The PDK used here is ASAP7 with modified .lib files: the timing, capacitance and power values were changed, while the .lef, .gds and wire RC files are unchanged. All results below are for the modified .lib, and differ from what the original PDK gives.

[src/rtl/dm_pkg.sv]
// Shared opcodes, FSM encoding and opcode helpers for the data-memory arbiter.
package dm_pkg;

  localparam logic [5:0] OP_LW  = 6'b100011;
  localparam logic [5:0] OP_LB  = 6'b100000;
  localparam logic [5:0] OP_LBU = 6'b100100;
  localparam logic [5:0] OP_SW  = 6'b101011;
  localparam logic [5:0] OP_SB  = 6'b101000;

  typedef enum logic [1:0] {
    ST_IDLE   = 2'd0,
    ST_ACCESS = 2'd1,
    ST_RESP   = 2'd2
  } state_t;

  function automatic logic is_store(input logic [5:0] op);
    return (op == OP_SW) || (op == OP_SB);
  endfunction

  function automatic logic is_load(input logic [5:0] op);
    return (op == OP_LW) || (op == OP_LB) || (op == OP_LBU);
  endfunction

endpackage

[src/rtl/rr_arb2.sv]
// Two-way round-robin picker: on a tie the master that did not own the last access wins.
module rr_arb2 (
  input  logic [1:0] i_req,
  input  logic       i_last_owner,
  output logic       o_valid,
  output logic       o_winner
);

  assign o_valid  = |i_req;
  assign o_winner = (&i_req) ? ~i_last_owner : i_req[1];

endmodule

[src/rtl/dm_arbiter.sv]
// Two-master sequencer in front of the data memory: one access per grant, registered response.
//   state  | meaning
//   IDLE   | no access in flight, arbitrate each cycle
//   ACCESS | latched request drives the memory for one cycle
//   RESP   | response to owner; arbitration for the next access runs in parallel
module dm_arbiter
  import dm_pkg::*;
#(
  parameter int ADDR_W = 12,
  parameter int DATA_W = 32,
  parameter int OP_W   = 6
) (
  input  logic              clk,
  input  logic              rst,
  input  logic              m0_req,
  input  logic [ADDR_W-1:0] m0_addr,
  input  logic [DATA_W-1:0] m0_wdata,
  input  logic [OP_W-1:0]   m0_op,
  output logic              m0_gnt,
  output logic              m0_rvalid,
  output logic [DATA_W-1:0] m0_rdata,
  output logic              m0_err,
  input  logic              m1_req,
  input  logic [ADDR_W-1:0] m1_addr,
  input  logic [DATA_W-1:0] m1_wdata,
  input  logic [OP_W-1:0]   m1_op,
  output logic              m1_gnt,
  output logic              m1_rvalid,
  output logic [DATA_W-1:0] m1_rdata,
  output logic              m1_err,
  output logic [ADDR_W-1:0] mem_addr,
  output logic [DATA_W-1:0] mem_din,
  output logic              mem_wr,
  output logic [OP_W-1:0]   mem_op,
  input  logic [DATA_W-1:0] mem_dout
);

  state_t              r_state;
  logic                r_last;
  logic                r_owner;
  logic                r_err;
  logic [ADDR_W-1:0]   r_addr;
  logic [DATA_W-1:0]   r_wdata;
  logic [DATA_W-1:0]   r_rdata;
  logic [OP_W-1:0]     r_op;

  logic                w_valid;
  logic                w_winner;
  logic [ADDR_W-1:0]   w_addr;
  logic [DATA_W-1:0]   w_wdata;
  logic [OP_W-1:0]     w_op;
  logic                w_legal;
  logic                w_word;
  logic                w_err;
  logic                w_access;
  logic                w_resp;

  rr_arb2 u_rr_arb2 (
    .i_req        ({m1_req, m0_req}),
    .i_last_owner (r_last),
    .o_valid      (w_valid),
    .o_winner     (w_winner)
  );

  assign w_addr  = w_winner ? m1_addr  : m0_addr;
  assign w_wdata = w_winner ? m1_wdata : m0_wdata;
  assign w_op    = w_winner ? m1_op    : m0_op;

  assign w_legal = is_load(w_op) || is_store(w_op);
  assign w_word  = (w_op == OP_LW) || (w_op == OP_SW);
  assign w_err   = !w_legal || (w_word && (w_addr[1:0] != 2'b00));

  always_ff @(posedge clk or posedge rst) begin
    if (rst) begin
      r_state <= ST_IDLE;
      r_last  <= 1'b1;
      r_owner <= 1'b0;
      r_err   <= 1'b0;
      r_addr  <= '0;
      r_wdata <= '0;
      r_op    <= '0;
      r_rdata <= '0;
    end else begin
      case (r_state)
        ST_ACCESS: begin
          r_rdata <= (is_load(r_op) && !r_err) ? mem_dout : '0;
          r_state <= ST_RESP;
        end
        default: begin
          if (w_valid) begin
            r_owner <= w_winner;
            r_last  <= w_winner;
            r_addr  <= w_addr;
            r_wdata <= w_wdata;
            r_op    <= w_op;
            r_err   <= w_err;
            r_state <= ST_ACCESS;
          end else begin
            r_state <= ST_IDLE;
          end
        end
      endcase
    end
  end

  assign w_access = (r_state == ST_ACCESS);
  assign w_resp   = (r_state == ST_RESP);

  assign m0_gnt    = w_access & ~r_owner;
  assign m1_gnt    = w_access &  r_owner;
  assign m0_rvalid = w_resp & ~r_owner;
  assign m1_rvalid = w_resp &  r_owner;
  assign m0_rdata  = m0_rvalid ? r_rdata : '0;
  assign m1_rdata  = m1_rvalid ? r_rdata : '0;
  assign m0_err    = m0_rvalid & r_err;
  assign m1_err    = m1_rvalid & r_err;

  // Memory bus is forced to zero outside ACCESS so a write can only happen there.
  assign mem_addr = w_access ? r_addr  : '0;
  assign mem_din  = w_access ? r_wdata : '0;
  assign mem_op   = w_access ? r_op    : '0;
  assign mem_wr   = w_access & is_store(r_op) & ~r_err;

endmodule
[config.mk]
export PLATFORM = asap7
export DESIGN_NAME = dm_arbiter
export DESIGN_NICKNAME = d
export VERILOG_FILES = /design/src/rtl/dm_pkg.sv /design/src/rtl/rr_arb2.sv /design/src/rtl/dm_arbiter.sv
export SDC_FILE = /design/constraint.sdc
export NUM_CORES = 1
export LEC_CHECK = 0
export BC_NLDM_LIB_FILES = /design/modified/asap7sc7p5t_AO_RVT_FF_nldm_211120.lib /design/modified/asap7sc7p5t_INVBUF_RVT_FF_nldm_220122.lib /design/modified/asap7sc7p5t_OA_RVT_FF_nldm_211120.lib /design/modified/asap7sc7p5t_SIMPLE_RVT_FF_nldm_211120.lib /design/modified/asap7sc7p5t_SEQ_RVT_FF_nldm_220123.lib
export BUFFER_PORTS_ARGS = -buffer_cell BUFx2_ASAP7_75t_R
export CAP_MARGIN = 20
export CELL_PAD_IN_SITES_DETAIL_PLACEMENT = 1
export CELL_PAD_IN_SITES_GLOBAL_PLACEMENT = 1
export CORE_MARGIN = 1
export CORE_UTILIZATION = 34
export CORNER = BC
export CTS_CLUSTER_DIAMETER = 30
export CTS_CLUSTER_SIZE = 28
export DETAILED_ROUTE_END_ITERATION = 12
export GPL_ROUTABILITY_DRIVEN = 1
export GPL_TIMING_DRIVEN = 0
export PLACE_DENSITY = 0.84
export SYNTH_ARGS = -nofsm -noshare
export SYNTH_HDL_FRONTEND = slang
export SYNTH_SLANG_ARGS = --single-unit
[constraint.sdc]
# times in ps, capacitances in fF
create_clock -name clk -period 490 [get_ports clk]
set_input_delay 98 -clock clk [delete_from_list [all_inputs] [get_ports clk]]
set_output_delay 98 -clock clk [all_outputs]
set_load 5 [all_outputs]
[asap7_excerpts/config.mk]
# Excerpt of asap7/config.mk
# The design's config.mk overrides what is set with ?=.
export DONT_USE_CELLS          = *x1p*_ASAP7* *xp*_ASAP7*
export DONT_USE_CELLS          += SDF* ICG*
export PLACE_DENSITY ?= 0.60
export MIN_ROUTING_LAYER       ?= M2
export MIN_CLK_ROUTING_LAYER   ?= M4
export MAX_ROUTING_LAYER       ?= M7
[asap7_excerpts/tech.lef]
# Excerpt of asap7/lef/asap7_tech_1x_201209.lef
LAYER M2
  TYPE ROUTING ;
  DIRECTION HORIZONTAL ;
  WIDTH 0.018 ;
  PITCH 0.045 0.036 ;
END M2
LAYER M3
  TYPE ROUTING ;
  DIRECTION VERTICAL ;
  PITCH 0.036 ;
  WIDTH 0.018 ;
END M3
LAYER M4
  TYPE ROUTING ;
  DIRECTION HORIZONTAL ;
  PITCH 0.048 ;
  WIDTH 0.024 ;
END M4
LAYER M5
  TYPE ROUTING ;
  DIRECTION VERTICAL ;
  PITCH 0.048 ;
  WIDTH 0.024 ;
END M5
LAYER M6
  TYPE ROUTING ;
  DIRECTION HORIZONTAL ;
  PITCH 0.064 ;
  WIDTH 0.032 ;
END M6
LAYER M7
  TYPE ROUTING ;
  DIRECTION VERTICAL ;
  PITCH 0.064 ;
  WIDTH 0.032 ;
  TYPE ROUTING ;
  DIRECTION VERTICAL ;
END M7
# Excerpt of asap7/lef/asap7sc7p5t_28_R_1x_220121a.lef
SITE asap7sc7p5t
  CLASS CORE ;
  SIZE 0.054 BY 0.270 ;
END asap7sc7p5t
[asap7_excerpts/setRC.tcl]
# Excerpt of asap7/setRC.tcl
# Resistance in kohm and capacitance in fF, per um of wire. Final timing uses extracted values instead.
set_layer_rc -layer M2 -resistance 4.62311E-02 -capacitance 1.84542E-01
set_layer_rc -layer M3 -resistance 3.63251E-02 -capacitance 1.53955E-01
set_layer_rc -layer M4 -resistance 2.03083E-02 -capacitance 1.89434E-01
set_layer_rc -layer M5 -resistance 1.93005E-02 -capacitance 1.71593E-01
set_layer_rc -layer M6 -resistance 1.18619E-02 -capacitance 1.76146E-01
set_layer_rc -layer M7 -resistance 1.25311E-02 -capacitance 1.47030E-01
set_wire_rc -signal -resistance 3.23151E-02 -capacitance 1.73323E-01
set_wire_rc -clock -resistance 5.13971E-02 -capacitance 1.44549E-01
[asap7_excerpts/modified/cells.lib]
/* Modified .lib (not the original ASAP7 values) */
/* Excerpt of the modified library that the flow read. It holds, for a selection of cell families,
   the type with the most instances after synthesis of the first run. Some cells of the worst setup
   path after synthesis of the first run are included. Delay tables are given for some arcs of that
   path, cut to the rows and columns near its slews and loads. Further tables are examples, with
   their first few index points only. Units and nominal conditions, the same in each file, are given
   once. Everything else is left out. */
/* /design/modified/asap7sc7p5t_AO_RVT_FF_nldm_211120.lib (modified) */
library (asap7sc7p5t_AO_RVT_FF_nldm_211120) {
  delay_model : table_lookup;
  capacitive_load_unit (1,ff);
  leakage_power_unit : "1pW";
  time_unit : "1ps";
  voltage_unit : "1V";
  nom_voltage : 0.77;
  lu_table_template (delay_template_7x7_x1) {
    variable_1 : input_net_transition;
    variable_2 : total_output_net_capacitance;
  }
  power_lut_template (power_template_7x7_x1) {
    variable_1 : input_transition_time;
    variable_2 : total_output_net_capacitance;
  }
  cell (AOI21x1_ASAP7_75t_R) {
    area : 0.11664;
    leakage_power () {
      value : 90.4877;
    }
    pin (Y) {
      direction : output;
      function : "(!A1 * !B) + (!A2 * !B)";
      timing () {
        related_pin : "A1";
        timing_sense : negative_unate;
        timing_type : combinational;
        cell_rise (delay_template_7x7_x1) {
          index_1 ("5, 10, 20");
          index_2 ("0.36, 0.72, 1.44");
          values ( \
            "8.47476, 9.94621, 12.7498", \
            "9.80986, 11.4457, 14.2978", \
            "11.6365, 13.52, 16.8828" \
          );
        }
      }
      internal_power () {
        related_pin : "B";
        when : "(!A1 * !A2)";
        rise_power (power_template_7x7_x1) {
          index_1 ("5, 10");
          index_2 ("0.36, 0.72, 1.44");
          values ( \
            "0.532672, 0.540514, 0.548665", \
            "0.523708, 0.528059, 0.535734" \
          );
        }
      }
    }
    pin (A1) {
      direction : input;
      capacitance : 1.37617;
    }
    pin (A2) {
      direction : input;
      capacitance : 1.20964;
    }
    pin (B) {
      direction : input;
      capacitance : 1.3782;
    }
  }
}
/* /design/modified/asap7sc7p5t_INVBUF_RVT_FF_nldm_220122.lib (modified) */
library (asap7sc7p5t_INVBUF_RVT_FF_nldm_211120) {
  lu_table_template (delay_template_7x7_x1) {
    variable_1 : input_net_transition;
    variable_2 : total_output_net_capacitance;
  }
  cell (BUFx2_ASAP7_75t_R) {
    area : 0.0729;
    leakage_power () {
      value : 66.1037;
    }
    pin (Y) {
      direction : output;
      function : "A";
      timing () {
        related_pin : "A";
        timing_sense : positive_unate;
        timing_type : combinational;
        cell_fall (delay_template_7x7_x1) {
          index_1 ("5, 10, 20, 40");
          index_2 ("5.76, 11.52, 23.04");
          values ( \
            "26.4126, 35.8537, 54.1575", \
            "28.6026, 38.0408, 56.3649", \
            "32.8689, 42.2498, 60.5638", \
            "39.6867, 49.1908, 67.5282" \
          );
        }
      }
    }
    pin (A) {
      direction : input;
      capacitance : 0.54819;
    }
  }
  cell (BUFx3_ASAP7_75t_R) {
    area : 0.08748;
    pin (Y) {
      direction : output;
      function : "A";
      timing () {
        related_pin : "A";
        timing_sense : positive_unate;
        timing_type : combinational;
        cell_fall (delay_template_7x7_x1) {
          index_1 ("10, 20");
          index_2 ("5.76, 11.52");
          values ( \
            "24.6301, 31.1576", \
            "28.8266, 35.3714" \
          );
        }
      }
    }
    pin (A) {
      direction : input;
      capacitance : 0.658837;
    }
  }
  cell (INVx1_ASAP7_75t_R) {
    area : 0.04374;
    leakage_power () {
      value : 39.4656;
    }
    pin (Y) {
      direction : output;
      function : "!A";
      timing () {
        related_pin : "A";
        timing_sense : negative_unate;
        timing_type : combinational;
        cell_rise (delay_template_7x7_x1) {
          index_1 ("5, 10, 20");
          index_2 ("0.72, 1.44, 2.88");
          values ( \
            "7.46469, 10.303, 15.861", \
            "9.58895, 12.72, 18.2529", \
            "12.5952, 16.7542, 23.3077" \
          );
        }
      }
    }
    pin (A) {
      direction : input;
      capacitance : 0.663205;
    }
  }
}
/* /design/modified/asap7sc7p5t_OA_RVT_FF_nldm_211120.lib (modified) */
library (asap7sc7p5t_OA_RVT_FF_nldm_211120) {
  lu_table_template (delay_template_7x7_x1) {
    variable_1 : input_net_transition;
    variable_2 : total_output_net_capacitance;
  }
  cell (OA211x2_ASAP7_75t_R) {
    area : 0.11664;
    leakage_power () {
      value : 84.5999;
    }
    pin (Y) {
      direction : output;
      function : "(A1 * B * C) + (A2 * B * C)";
      timing () {
        related_pin : "A1";
        timing_sense : positive_unate;
        timing_type : combinational;
        cell_rise (delay_template_7x7_x1) {
          index_1 ("5, 10, 20");
          index_2 ("1.44, 2.88, 5.76");
          values ( \
            "22.65, 26.0249, 31.5989", \
            "24.3111, 27.574, 33.1748", \
            "27.5092, 30.8513, 36.431" \
          );
        }
      }
    }
    pin (A1) {
      direction : input;
      capacitance : 0.714339;
    }
    pin (A2) {
      direction : input;
      capacitance : 0.752953;
    }
    pin (B) {
      direction : input;
      capacitance : 0.576862;
    }
    pin (C) {
      direction : input;
      capacitance : 0.590385;
    }
  }
}
/* /design/modified/asap7sc7p5t_SIMPLE_RVT_FF_nldm_211120.lib (modified) */
library (asap7sc7p5t_SIMPLE_RVT_FF_nldm_250407) {
  lu_table_template (delay_template_7x7) {
    variable_1 : input_net_transition;
    variable_2 : total_output_net_capacitance;
  }
  power_lut_template (power_template_7x7) {
    variable_1 : input_transition_time;
    variable_2 : total_output_net_capacitance;
  }
  cell (AND3x1_ASAP7_75t_R) {
    area : 0.08748;
    cell_leakage_power : 37.3997;
    leakage_power () {
      value : 37.3997;
    }
    pin (Y) {
      direction : output;
      function : "(A * B * C)";
      timing () {
        related_pin : "A";
        timing_sense : positive_unate;
        timing_type : combinational;
        cell_rise (delay_template_7x7) {
          index_1 ("5, 10, 20");
          index_2 ("0.72, 1.44");
          values ( \
            "13.1482, 15.2851", \
            "14.1964, 16.3214", \
            "16.2742, 18.4104" \
          );
        }
      }
    }
    pin (A) {
      direction : input;
      capacitance : 0.731721;
    }
    pin (B) {
      direction : input;
      capacitance : 0.685941;
    }
    pin (C) {
      direction : input;
      capacitance : 0.722867;
    }
  }
  cell (NAND2x1_ASAP7_75t_R) {
    area : 0.08748;
    cell_leakage_power : 61.3392;
    leakage_power () {
      value : 61.3392;
    }
    pin (Y) {
      direction : output;
      function : "(!A) + (!B)";
      timing () {
        related_pin : "A";
        timing_sense : negative_unate;
        timing_type : combinational;
        cell_rise (delay_template_7x7) {
          index_1 ("5, 10");
          index_2 ("0.72, 1.44, 2.88");
          values ( \
            "6.1264, 7.70819, 10.7829", \
            "7.42124, 9.01248, 12.1082" \
          );
        }
      }
    }
    pin (A) {
      direction : input;
      capacitance : 1.11135;
    }
    pin (B) {
      direction : input;
      capacitance : 1.11297;
    }
  }
  cell (NOR2x1_ASAP7_75t_R) {
    area : 0.08748;
    cell_leakage_power : 32.5698;
    leakage_power () {
      value : 32.5698;
    }
    pin (Y) {
      direction : output;
      function : "(!A * !B)";
      timing () {
        related_pin : "B";
        timing_sense : negative_unate;
        timing_type : combinational;
        cell_rise (delay_template_7x7) {
          index_1 ("20, 40, 80");
          index_2 ("2.88, 5.76");
          values ( \
            "20.6242, 30.0659", \
            "26.3807, 37.9135", \
            "34.0547, 49.1935" \
          );
        }
      }
      internal_power () {
        related_pin : "B";
        rise_power (power_template_7x7) {
          index_1 ("5, 10");
          index_2 ("0.72, 1.44, 2.88");
          values ( \
            "0.949927, 0.971879, 0.989536", \
            "0.925519, 0.943724, 0.967716" \
          );
        }
      }
    }
    pin (A) {
      direction : input;
      capacitance : 1.14391;
    }
    pin (B) {
      direction : input;
      capacitance : 1.1594;
    }
  }
  cell (OR3x1_ASAP7_75t_R) {
    area : 0.08748;
    cell_leakage_power : 82.9996;
    leakage_power () {
      value : 82.9996;
    }
    pin (Y) {
      direction : output;
      function : "(A) + (B) + (C)";
      timing () {
        related_pin : "A";
        timing_sense : positive_unate;
        timing_type : combinational;
        cell_fall (delay_template_7x7) {
          index_1 ("5, 10, 20");
          index_2 ("0.72, 1.44");
          values ( \
            "16.1992, 18.5072", \
            "17.3075, 19.6069", \
            "19.8711, 22.1685" \
          );
        }
      }
    }
    pin (A) {
      direction : input;
      capacitance : 0.908636;
    }
    pin (B) {
      direction : input;
      capacitance : 0.85233;
    }
    pin (C) {
      direction : input;
      capacitance : 0.898313;
    }
  }
  cell (TIEHIx1_ASAP7_75t_R) {
    area : 0.04374;
    cell_leakage_power : 0.882143;
    leakage_power () {
      value : 0.882143;
    }
    pin (H) {
      direction : output;
      function : "1";
    }
  }
  cell (XNOR2x2_ASAP7_75t_R) {
    area : 0.16038;
    cell_leakage_power : 152.821;
    leakage_power () {
      value : 152.821;
    }
    pin (Y) {
      direction : output;
      function : "(A * B) + (!A * !B)";
      timing () {
        related_pin : "A";
        timing_sense : non_unate;
        timing_type : combinational;
        cell_rise (delay_template_7x7) {
          index_1 ("5, 10, 20");
          index_2 ("1.44, 2.88");
          values ( \
            "24.2603, 26.9132", \
            "25.6121, 28.2713", \
            "27.9781, 30.6339" \
          );
        }
      }
    }
    pin (A) {
      direction : input;
      capacitance : 1.12553;
    }
    pin (B) {
      direction : input;
      capacitance : 1.05491;
    }
  }
}
/* /design/modified/asap7sc7p5t_SEQ_RVT_FF_nldm_220123.lib (modified) */
library (asap7sc7p5t_SEQ_RVT_FF_nldm_220123) {
  lu_table_template (delay_template_7x7) {
    variable_1 : input_net_transition;
    variable_2 : total_output_net_capacitance;
  }
  power_lut_template (passive_power_template_7x1) {
    variable_1 : input_transition_time;
  }
  cell (DFFASRHQNx1_ASAP7_75t_R) {
    area : 0.37908;
    leakage_power () {
      value : 167.79;
    }
    pin (QN) {
      direction : output;
      function : "IQN";
      timing () {
        related_pin : "CLK";
        timing_sense : non_unate;
        timing_type : rising_edge;
        cell_fall (delay_template_7x7) {
          index_1 ("5, 10");
          index_2 ("0.72, 1.44");
          values ( \
            "32.1397, 35.5878", \
            "33.488, 36.9406" \
          );
        }
      }
    }
    pin (CLK) {
      direction : input;
      capacitance : 0.69435;
      internal_power () {
        when : "(!D * !RESETN * !SETN * !QN)";
        rise_power (passive_power_template_7x1) {
          index_1 ("5, 10");
          values ( \
            "0.46161, 0.454931" \
          );
        }
      }
    }
    pin (D) {
      direction : input;
      capacitance : 0.860332;
    }
    pin (RESETN) {
      direction : input;
      capacitance : 1.10801;
    }
    pin (SETN) {
      direction : input;
      capacitance : 1.60695;
    }
    ff (IQN,IQNN) {
      clear : "!SETN";
      clocked_on : "CLK";
      next_state : "!D";
      preset : "!RESETN";
    }
  }
}
# results with the modified .lib
==> Use of the excerpt's cells after synthesis of the first run <==
{ "synth_cells_by_type": {"columns": ["cell_type", "n", "area_um2"], "rows": [
  ["NOR2x1", 115, 10.060],
  ["INVx1", 88, 3.849],
  ["DFFASRHQNx1", 87, 32.980],
  ["NAND2x1", 51, 4.461],
  ["AOI21x1", 50, 5.832],
  ["OA211x2", 50, 5.832],
  ["BUFx2", 31, 2.260],
  ["BUFx3", 10, 0.875],
  ["OR3x1", 7, 0.612],
  ["AND3x1", 6, 0.525],
  ["XNOR2x2", 1, 0.160],
  ["TIEHIx1", 1, 0.044],
  ["types not in the excerpt (10)", 53, 6.313],
  ["all cells", 550, 73.804]
]} }

==> Worst setup path after synthesis of the first run, arc by arc <==
Ideal clock, no wire load.
{ "synth_launch": {"path_type": "register to output", "launch_clock_arrival_ps": 0.0} }
{ "synth_path_arcs": {"columns": ["cell_type", "pins", "edges", "input_transition_ps", "load_cap_fF", "cell_delay_ps"], "rows": [
  ["DFFASRHQNx1", "CLK -> QN", "rise -> fall", 0.0, 0.66, 30.5],
  ["BUFx3", "A -> Y", "fall -> fall", 12.3, 6.11, 26.0],
  ["OR3x1", "A -> Y", "fall -> fall", 18.2, 0.55, 18.9],
  ["BUFx2", "A -> Y", "fall -> fall", 7.1, 5.78, 27.4],
  ["BUFx2", "A -> Y", "fall -> fall", 23.6, 11.57, 43.6],
  ["NOR2x1", "B -> Y", "fall -> rise", 42.8, 5.00, 35.6]
]} }
{ "synth_capture": {"t_arrival_ps": 181.9, "required_time_ps": 392.0, "path_slack_ps": 210.1} }

# results with the modified .lib
==> results.cfg, run 1 <==
[critical_path]
worstPathCellList = BUFx3 -> NAND2x2 -> BUFx2 -> BUFx2 -> NOR2x1 -> BUFx2
slowest_delay_ps = 51
path_delay_family = buffers and inverters
cpMostUsedCell = BUFx2
worstPathRequired_ps = 392
cp_max_fo = 10
end_kind = output port
cp_num_buf_inv = 4
cp_slowest_cell = BUFx2
start_kind = flop
critPathArrivalTime_ps = 290
worstSetupPathType = reg2out

[final_layout]
fin_nets = 1041
drive_gt1_share_pct = 41.4
layout_common_cells = BUFx2, NOR2x1, INVx1
multi_input_area_um2 = 33.4
diodes = 0
fillCellCount = 1525
instances_no_fill = 1018
regArea_um2 = 33.0
mostFrequentLayoutCell = BUFx2
fin_area_um2 = 102
area_delta_synth_final_pct = 38.1

[yosys]
synth_seq_cells = 87
yosysWarnings = 1
syn_inst = 550
ys.flop_type = DFFASRHQNx1
synth_area_per_cell_um2 = 0.134
async_flop_share_pct = 100
ys_seq_area_share_pct = 44.7
syn_area_um2 = 73.8
ys_types = 22

[run]
maxCapViolations = 0

[drt]
routed-via-count = 6199
antenna_left = 0
drt_pass1_iterations = 4
wirelength_um = 2140
dr.first_iter.drc_count = 87
drc_errors = 0
route.m3.wl_um = 963
wl_m4_um = 339
drt-m2-wl_um = 738
wire_per_inst_um = 2.10
vias_per_cell = 6.09

[placed_design]
numPortBuffers = 256
dp_cells = 1002
placed_area_um2 = 100
dp_hpwl_um = 1800
gp_congestion = 0.553

[power]
peakVddDrop_uv = 3480
p_leak_nw = 39.8
internal_power_mw = 1.03
comb_power_share_pct = 54.3
p_sw_mw = 0.707
powerDensity_nw_per_um2 = 17100
clkPwrFrac_pct = 12.2
pwr-share-seq_pct = 33.5
switching_share_pct = 40.6

[grt]
grt_max_degree = 34
grt_pass1_vias = 6305
grt_pass1_wl_um = 3360
track_usage_pct = 9.41
grt-ovfl-total = 0

[floorplanning]
core-area_um2 = 214
io_pins = 257
fp.dieH_um = 16.7
die_w_um = 16.7
die_area_um2 = 280
start_util_pct = 34.5
rows = 54

[clock_tree]
cts_setup_buffers = 0
cts_resized = 0
ctsHoldBuffers = 0
clk_pin_slew_ps = 34
cts_buffer_depth = 2
cts_root_buffer = BUFx4
cts_buffers = 9
clock_latency_ps = 70
clock_sinks = 87
cts_max_level = 3
cts_tree = built

[sta]
skew_ps = 4.43
max_slew_margin_pct = 64.9
tns_ps = 0
rsz0062_at_grt = no
slew_violations = 0
tightestPinTransition_ps = 112
hold_viol = 0
fmax_ghz = 2.58
post-route-min-period_ps = 388
setup_viol = 0
period_share_pct = 79.2

[outcome]
status = finished, final reports clean

[min_path]
hold_path.class = reg2reg
-- path summary, 6_finish.rpt --
path | depth (start not counted) | startpoint | slack, ps | to
min reg2reg | 1 | r_addr[0] | 42 | r_addr[0]
max | 6 | r_state[1] | 102 | mem_op[1]
max reg2reg | 7 | r_state[0] | 259 | r_wdata[25]
max in group asynchronous | 4 | rst | 319 | r_wdata[30]
min in group asynchronous | 2 | rst | 51 | r_rdata[25]
min | 1 | r_addr[0] | 42 | r_addr[0]
-- layout make-up --
class / instances / area share, %
Multi-Input combinational cell: 328 / 32.8
Sequential cell: 87 / 32.3
Timing Repair Buffer: 258 / 18.9
Inverter: 92 / 4.06
Tie cell: 87 / 3.73
Buffer: 42 / 3.22
Tap cell: 108 / 3.09
Clock inverter: 7 / 0.958
Clock buffer: 9 / 0.901
-- power groups by stage --
stage	Clock [mW]	Sequential (mW)	Combinational, mW
after global placement	0	0.595	0.944
after global routing	0.224	0.589	0.983
after CTS	0.215	0.584	0.953
final	0.212	0.583	0.946
after floorplan	0	0.587	0.689
after detailed placement	0	0.595	0.953
-- per-stage QoR --
stage	total power [mW]	hold WS, ps	util [%]	setup slack, ps
6_report	1.74	41.8	47.6	102
5_1_grt	1.80	40.7	47.6	85.3
4_1_cts	1.75	42.1	47.6	96.5
3_5_place_dp	1.55	42.5	46.7	176
3_3_place_gp	1.54	42.1	46.4	104
2_1_floorplan	1.28	41.0	-	167
-- state kept, by name, summed over array words and instances (netlist names) --
name	cells
r_err	1
r_last	1
r_state	2
r_rdata	32
r_op	6
r_owner	1
r_addr	12
r_wdata	32
-- Yosys cell counts, types with 2 or more instances --
cell | number | area [µm²]
BUFx3 | 10 | 0.875
DFFASRHQNx1 | 87 | 33.0
NAND2x1 | 51 | 4.46
AOI21x1 | 50 | 5.83
OAI21x1 | 2 | 0.233
OR3x1 | 7 | 0.612
BUFx2 | 31 | 2.26
AND3x1 | 6 | 0.525
AO22x1 | 33 | 4.33
INVx2 | 3 | 0.175
INVx1 | 88 | 3.85
AO21x1 | 4 | 0.350
OA211x2 | 50 | 5.83
AND4x1 | 2 | 0.204
OA21x2 | 5 | 0.510
NOR2x1 | 115 | 10.1
-- metal layers --
layer  track usage, %  part of all wire, %  vias to the layer above
M1                  -                    -                     2387
M7                  0                    0                        -
M5               2.79                  4.5                        0
M3               17.8                   45                      445
M6                  0                    0                        0
M4               6.68                   16                      117
M2               19.2                   35                     3250
-- cells by family (layout without fill, tap and decap cells) --
family                    after synthesis  after routing  share of synthesized area (%)
DFF                                    87             87                           44.7
and+or+nand+nor                       182            182                           21.7
AOI/OAI and AO/OA                     145            145                           23.4
xor gates and xnor gates                1              1                          0.217
buffers and inverters                 134            408                           10.0
other                                   1             87                         0.0593
(Power assumes the default switching activity.)
==> inputs of run 2 (changes only) <==
--- a/config.mk
+++ b/config.mk
@@ -11,14 +11,14 @@
 export CELL_PAD_IN_SITES_DETAIL_PLACEMENT = 1
 export CELL_PAD_IN_SITES_GLOBAL_PLACEMENT = 1
 export CORE_MARGIN = 1
-export CORE_UTILIZATION = 34
+export CORE_UTILIZATION = 37
 export CORNER = BC
 export CTS_CLUSTER_DIAMETER = 30
 export CTS_CLUSTER_SIZE = 28
 export DETAILED_ROUTE_END_ITERATION = 12
 export GPL_ROUTABILITY_DRIVEN = 1
 export GPL_TIMING_DRIVEN = 0
-export PLACE_DENSITY = 0.84
+export PLACE_DENSITY = 0.86
 export SYNTH_ARGS = -nofsm -noshare
 export SYNTH_HDL_FRONTEND = slang
 export SYNTH_SLANG_ARGS = --single-unit
==> constraint.sdc (replaced) <==
# times in ps, capacitances in fF
create_clock -name clk -period 390 [get_ports clk]
set_input_delay 78 -clock clk [delete_from_list [all_inputs] [get_ports clk]]
set_output_delay 78 -clock clk [all_outputs]
set_load 5 [all_outputs]
# results with the modified .lib
==> results.cfg, run 2 (synthesis results as in run 1) <==
[final_layout]
fin_nets = 1041
largestRegisters = r_rdata: 32 flops, r_wdata: 32 flops, r_addr: 12 flops
diodes = 0
fin_area_um2 = 101
mostFrequentLayoutCell = BUFx2
drive_gt1_share_pct = 41.4
area_delta_synth_final_pct = 37.5
layout_common_cells = BUFx2, NOR2x1, INVx1

[sta]
slew_violations = 0
skew_ps = 4.88
tns_ps = 0
max_slew_margin_pct = 64.1
rsz0062_at_grt = no
tightestPinTransition_ps = 115
setup_viol = 0
period_share_pct = 93.6
post-route-min-period_ps = 365
hold_viol = 0
fmax_ghz = 2.74

[clock_tree]
clock_latency_ps = 70
cts_buffer_depth = 2
cts_max_level = 3
cts_setup_buffers = 0
clk_pin_slew_ps = 33
cts_root_buffer = BUFx4
cts_buffers = 9
cts_resized = 0
clock_sinks = 87
ctsHoldBuffers = 0
cts_tree = built

[critical_path]
worstPathRequired_ps = 312
end_kind = output port
worstSetupPathType = reg2out
reg2reg_to = r_wdata[5]
crit_start = r_owner
start_kind = flop
r2r_cells = 7
cp_max_fo = 10
reg2reg_slack_ps = 157
critPathArrivalTime_ps = 287
r2r-start = r_state[0]
crit_end = m0_rdata[17]

[drt]
wirelength_um = 2080
antenna_left = 0
vias_per_cell = 6.10
drc_errors = 0
dr.first_iter.drc_count = 124
drt_pass1_iterations = 4
wire_per_inst_um = 2.05
routed-via-count = 6181

[floorplanning]
die_w_um = 16.1
die_area_um2 = 260
io_pins = 257
start_util_pct = 37.3
rows = 52
core-area_um2 = 198
fp.dieH_um = 16.1

[grt]
grt_max_degree = 31
grt_pass1_wl_um = 3150
track_usage_pct = 9.53
grt_pass1_vias = 6147
grt-ovfl-total = 0

[min_path]
hold_path.class = in2reg

[placed_design]
dp_hpwl_um = 1750
placed_area_um2 = 99.9
gp_congestion = 0.573
numPortBuffers = 256

[outcome]
status = finished, final reports clean

[run]
maxCapViolations = 0

[power]
p_leak_nw = 39.8
powerDensity_nw_per_um2 = 21500
peakVddDrop_uv = 5320
run 2: worst min-delay path by stage:
| stage | slack [ps] | startpoint | cells after the start | end |
|---|---|---|---|---|
| after global placement | 42 | r_addr[6] | 1 | r_addr[6] |
| final | 27 | mem_dout[28] | 2 | r_rdata[28] |
| after floorplan | 41 | r_addr[0] | 1 | r_addr[0] |
| after CTS | 25 | mem_dout[16] | 2 | r_rdata[16] |
| after detailed placement | 42 | r_addr[6] | 1 | r_addr[6] |
| after global routing | 22 | mem_dout[27] | 2 | r_rdata[27] |
run 2: area by class of cell:
cell class                 instances  area, µm²
sequential                        87       33.0
clock inverter                     7      0.598
timing repair buffer             258       19.3
multi-input combinational        328       33.4
tap                              104       3.03
buffer                            42       3.28
tie                               87       3.81
fill                            1480       96.4
clock buffer                       9      0.919
inverter                          92       4.14
run 2: worst max-delay path, stage by stage (launching register included):
cell,delay (ps)
DFFASRHQNx1,45
INVx1,21
OR3x1,21
BUFx2,29
BUFx2,49
NOR2x1,15
BUFx2,31
run 2: power by group:
group	internal, mW	switching (mW)
Sequential	0.616	0.116
Clock	0.115	0.151
Combinational	0.568	0.618
run 2: metrics by stage:
step           hold slack [ps]  total power [mW]  utilization [%]  cells  worst slack, ps
6_report                  27.2              2.18             51.3   1014             25.1
3_3_place_gp              42.1              1.93             50.2    996             20.2
5_1_grt                   22.2              2.25             51.3   1014             10.3
2_1_floorplan             41.0              1.60                -    636             87.2
4_1_cts                   24.7              2.20             51.3   1014             22.4
3_5_place_dp              42.4              1.94             50.5    998              103
run 2: routing by layer:
metal  routed length [µm]  share of wire, %  GRT usage, %
M7                      0                 0             0
M3                    929                45          18.0
M4                    305                15          6.29
M5                    104               5.0          3.52
M2                    741                36          19.3
M6                      0                 0             0
==> inputs of run 3 (changes only) <==
--- a/config.mk
+++ b/config.mk
@@ -8,10 +8,8 @@
 export BC_NLDM_LIB_FILES = /design/modified/asap7sc7p5t_AO_RVT_FF_nldm_211120.lib /design/modified/asap7sc7p5t_INVBUF_RVT_FF_nldm_220122.lib /design/modified/asap7sc7p5t_OA_RVT_FF_nldm_211120.lib /design/modified/asap7sc7p5t_SIMPLE_RVT_FF_nldm_211120.lib /design/modified/asap7sc7p5t_SEQ_RVT_FF_nldm_220123.lib
 export BUFFER_PORTS_ARGS = -buffer_cell BUFx2_ASAP7_75t_R
 export CAP_MARGIN = 20
-export CELL_PAD_IN_SITES_DETAIL_PLACEMENT = 1
-export CELL_PAD_IN_SITES_GLOBAL_PLACEMENT = 1
 export CORE_MARGIN = 1
-export CORE_UTILIZATION = 37
+export CORE_UTILIZATION = 49
 export CORNER = BC
 export CTS_CLUSTER_DIAMETER = 30
 export CTS_CLUSTER_SIZE = 28
==> constraint.sdc (replaced) <==
# times in ps, capacitances in fF
create_clock -name clk -period 380 [get_ports clk]
set_input_delay 76 -clock clk [delete_from_list [all_inputs] [get_ports clk]]
set_output_delay 76 -clock clk [all_outputs]
set_load 5 [all_outputs]
# results with the modified .lib
==> results.cfg, run 3 (synthesis results as in run 1) <==
[floorplanning]
die_w_um = 14.3
core-area_um2 = 148
rows = 45
io_pins = 257
start_util_pct = 49.8
die_area_um2 = 204
fp.dieH_um = 14.3

[sta]
period_share_pct = 95.2
hold_viol = 0
slew_violations = 0
max_slew_margin_pct = 66.3
tightestPinTransition_ps = 108
finalWorstSetupSlack_ps = 18.2
skew_ps = 4.33
post-route-min-period_ps = 362
rsz0062_at_grt = no
setup_viol = 0
tns_ps = 0
fmax_ghz = 2.76

[placed_design]
dp_hpwl_um = 1550
preCtsSetupSlack_ps = 93.8
numPortBuffers = 256
gp_congestion = 0.567

[clock_tree]
cts_resized = 0
cts_buffers = 9
clk_pin_slew_ps = 30
cts_buffer_depth = 2
cts_tree = built
clock_sinks = 87
cts_root_buffer = BUFx4
ctsHoldBuffers = 0
cts_setup_buffers = 0
cts_max_level = 3
clock_latency_ps = 69

[power]
p_leak_nw = 39.7
clkPwrFrac_pct = 11.5
switching_share_pct = 40.2
pwr-share-seq_pct = 33.9
comb_power_share_pct = 54.6
p_sw_mw = 0.894
powerDensity_nw_per_um2 = 22000
internal_power_mw = 1.33
peakVddDrop_uv = 5480

[drt]
wire_per_inst_um = 1.85
vias_per_cell = 6.08
route.m3.wl_um = 815
drt-m2-wl_um = 641
wl_m4_um = 292
antenna_left = 0
wirelength_um = 1850
drt_pass1_iterations = 4
routed-via-count = 6083
dr.first_iter.drc_count = 194
drc_errors = 0

[grt]
track_usage_pct = 11.1
grt-ovfl-total = 0
grt_pass1_wl_um = 2900
grt_pass1_vias = 5723
grt_max_degree = 31

[min_path]
hold_path.class = in2reg

[final_layout]
fin_nets = 1041
multi_input_area_um2 = 33.4
fillCellCount = 863
layout_common_cells = BUFx2, NOR2x1, INVx1
largestRegisters = r_rdata: 32 flops, r_wdata: 32 flops, r_addr: 12 flops
mostFrequentLayoutCell = BUFx2
area_delta_synth_final_pct = 36.7
drive_gt1_share_pct = 41.2
regArea_um2 = 33.0
diodes = 0

[outcome]
status = finished, final reports clean

[critical_path]
end_kind = output port
start_kind = flop
worstSetupPathType = reg2out
cp_max_fo = 10
critPathArrivalTime_ps = 286
worstPathRequired_ps = 304

[run]
maxCapViolations = 0
[run 3: cell types whose count changed in the layout (fill, tap and decap cells not counted)]
cell	previous run	this run
INVx3	1	2
INVx4	4	2
INVx1	88	90
INVx6	2	1
[run 3: worst max-delay path, cell delays in order, from the launching register on]
cell and delay [ps]:
DFFASRHQNx1 37, BUFx3 26, NAND2x2 13, BUFx2 34, BUFx2 51, NOR2x1 18, BUFx2 32
[run 3: layout make-up]
cell class                      count  share of cell area, %
Inverter                           92                   4.10
Buffer                             42                   3.25
Tap cell                           90                   2.60
Tie cell                           87                   3.77
Multi-Input combinational cell    328                   33.1
Clock inverter                      7                  0.462
Sequential cell                    87                   32.7
Timing Repair Buffer              258                   19.1
Clock buffer                        9                  0.910
[run 3: final timing paths]
kind / from / to / slack, ps / cells after the start
max: r_state[1] / mem_din[15] / 18 / 6
min: mem_dout[7] / r_rdata[7] / 27 / 2
max reg2reg: r_state[0] / r_wdata[24] / 151 / 7
min reg2reg: r_wdata[12] / r_wdata[12] / 42 / 1
max in group asynchronous: rst / r_rdata[17] / 262 / 3
min in group asynchronous: rst / r_wdata[1] / 34 / 2
[run 3: layer usage]
metal | GRT usage [%] | vias to the layer above | part of all wire [%]
M1 | - | 2387 | -
M2 | 23.5 | 3113 | 35
M3 | 20.5 | 471 | 44
M4 | 6.86 | 112 | 16
M5 | 4.24 | 0 | 5.3
M6 | 0 | 0 | 0
M7 | 0 | - | 0
[run 3: power groups by stage]
| stage | clock network [mW] | registers [mW] | logic (mW) |
|---|---|---|---|
| final | 0.256 | 0.752 | 1.21 |
| after global routing | 0.269 | 0.760 | 1.25 |
| after CTS | 0.260 | 0.752 | 1.22 |
| after detailed placement | 0 | 0.767 | 1.22 |
| after global placement | 0 | 0.768 | 1.20 |
| after floorplan | 0 | 0.757 | 0.888 |
[run 3: per-stage QoR]
step | hold WS [ps] | cell area [µm²] | total power, mW | util, % | cells
5_1_grt | 21.9 | 101 | 2.28 | 68.1 | 1000
3_5_place_dp | 42.5 | 99.5 | 1.98 | 67.1 | 984
6_report | 27.1 | 101 | 2.22 | 68.1 | 1000
3_3_place_gp | 42.1 | 98.9 | 1.97 | 66.7 | 982
2_1_floorplan | 41.0 | 77.6 | 1.64 | - | 636
4_1_cts | 24.6 | 101 | 2.23 | 68.1 | 1000
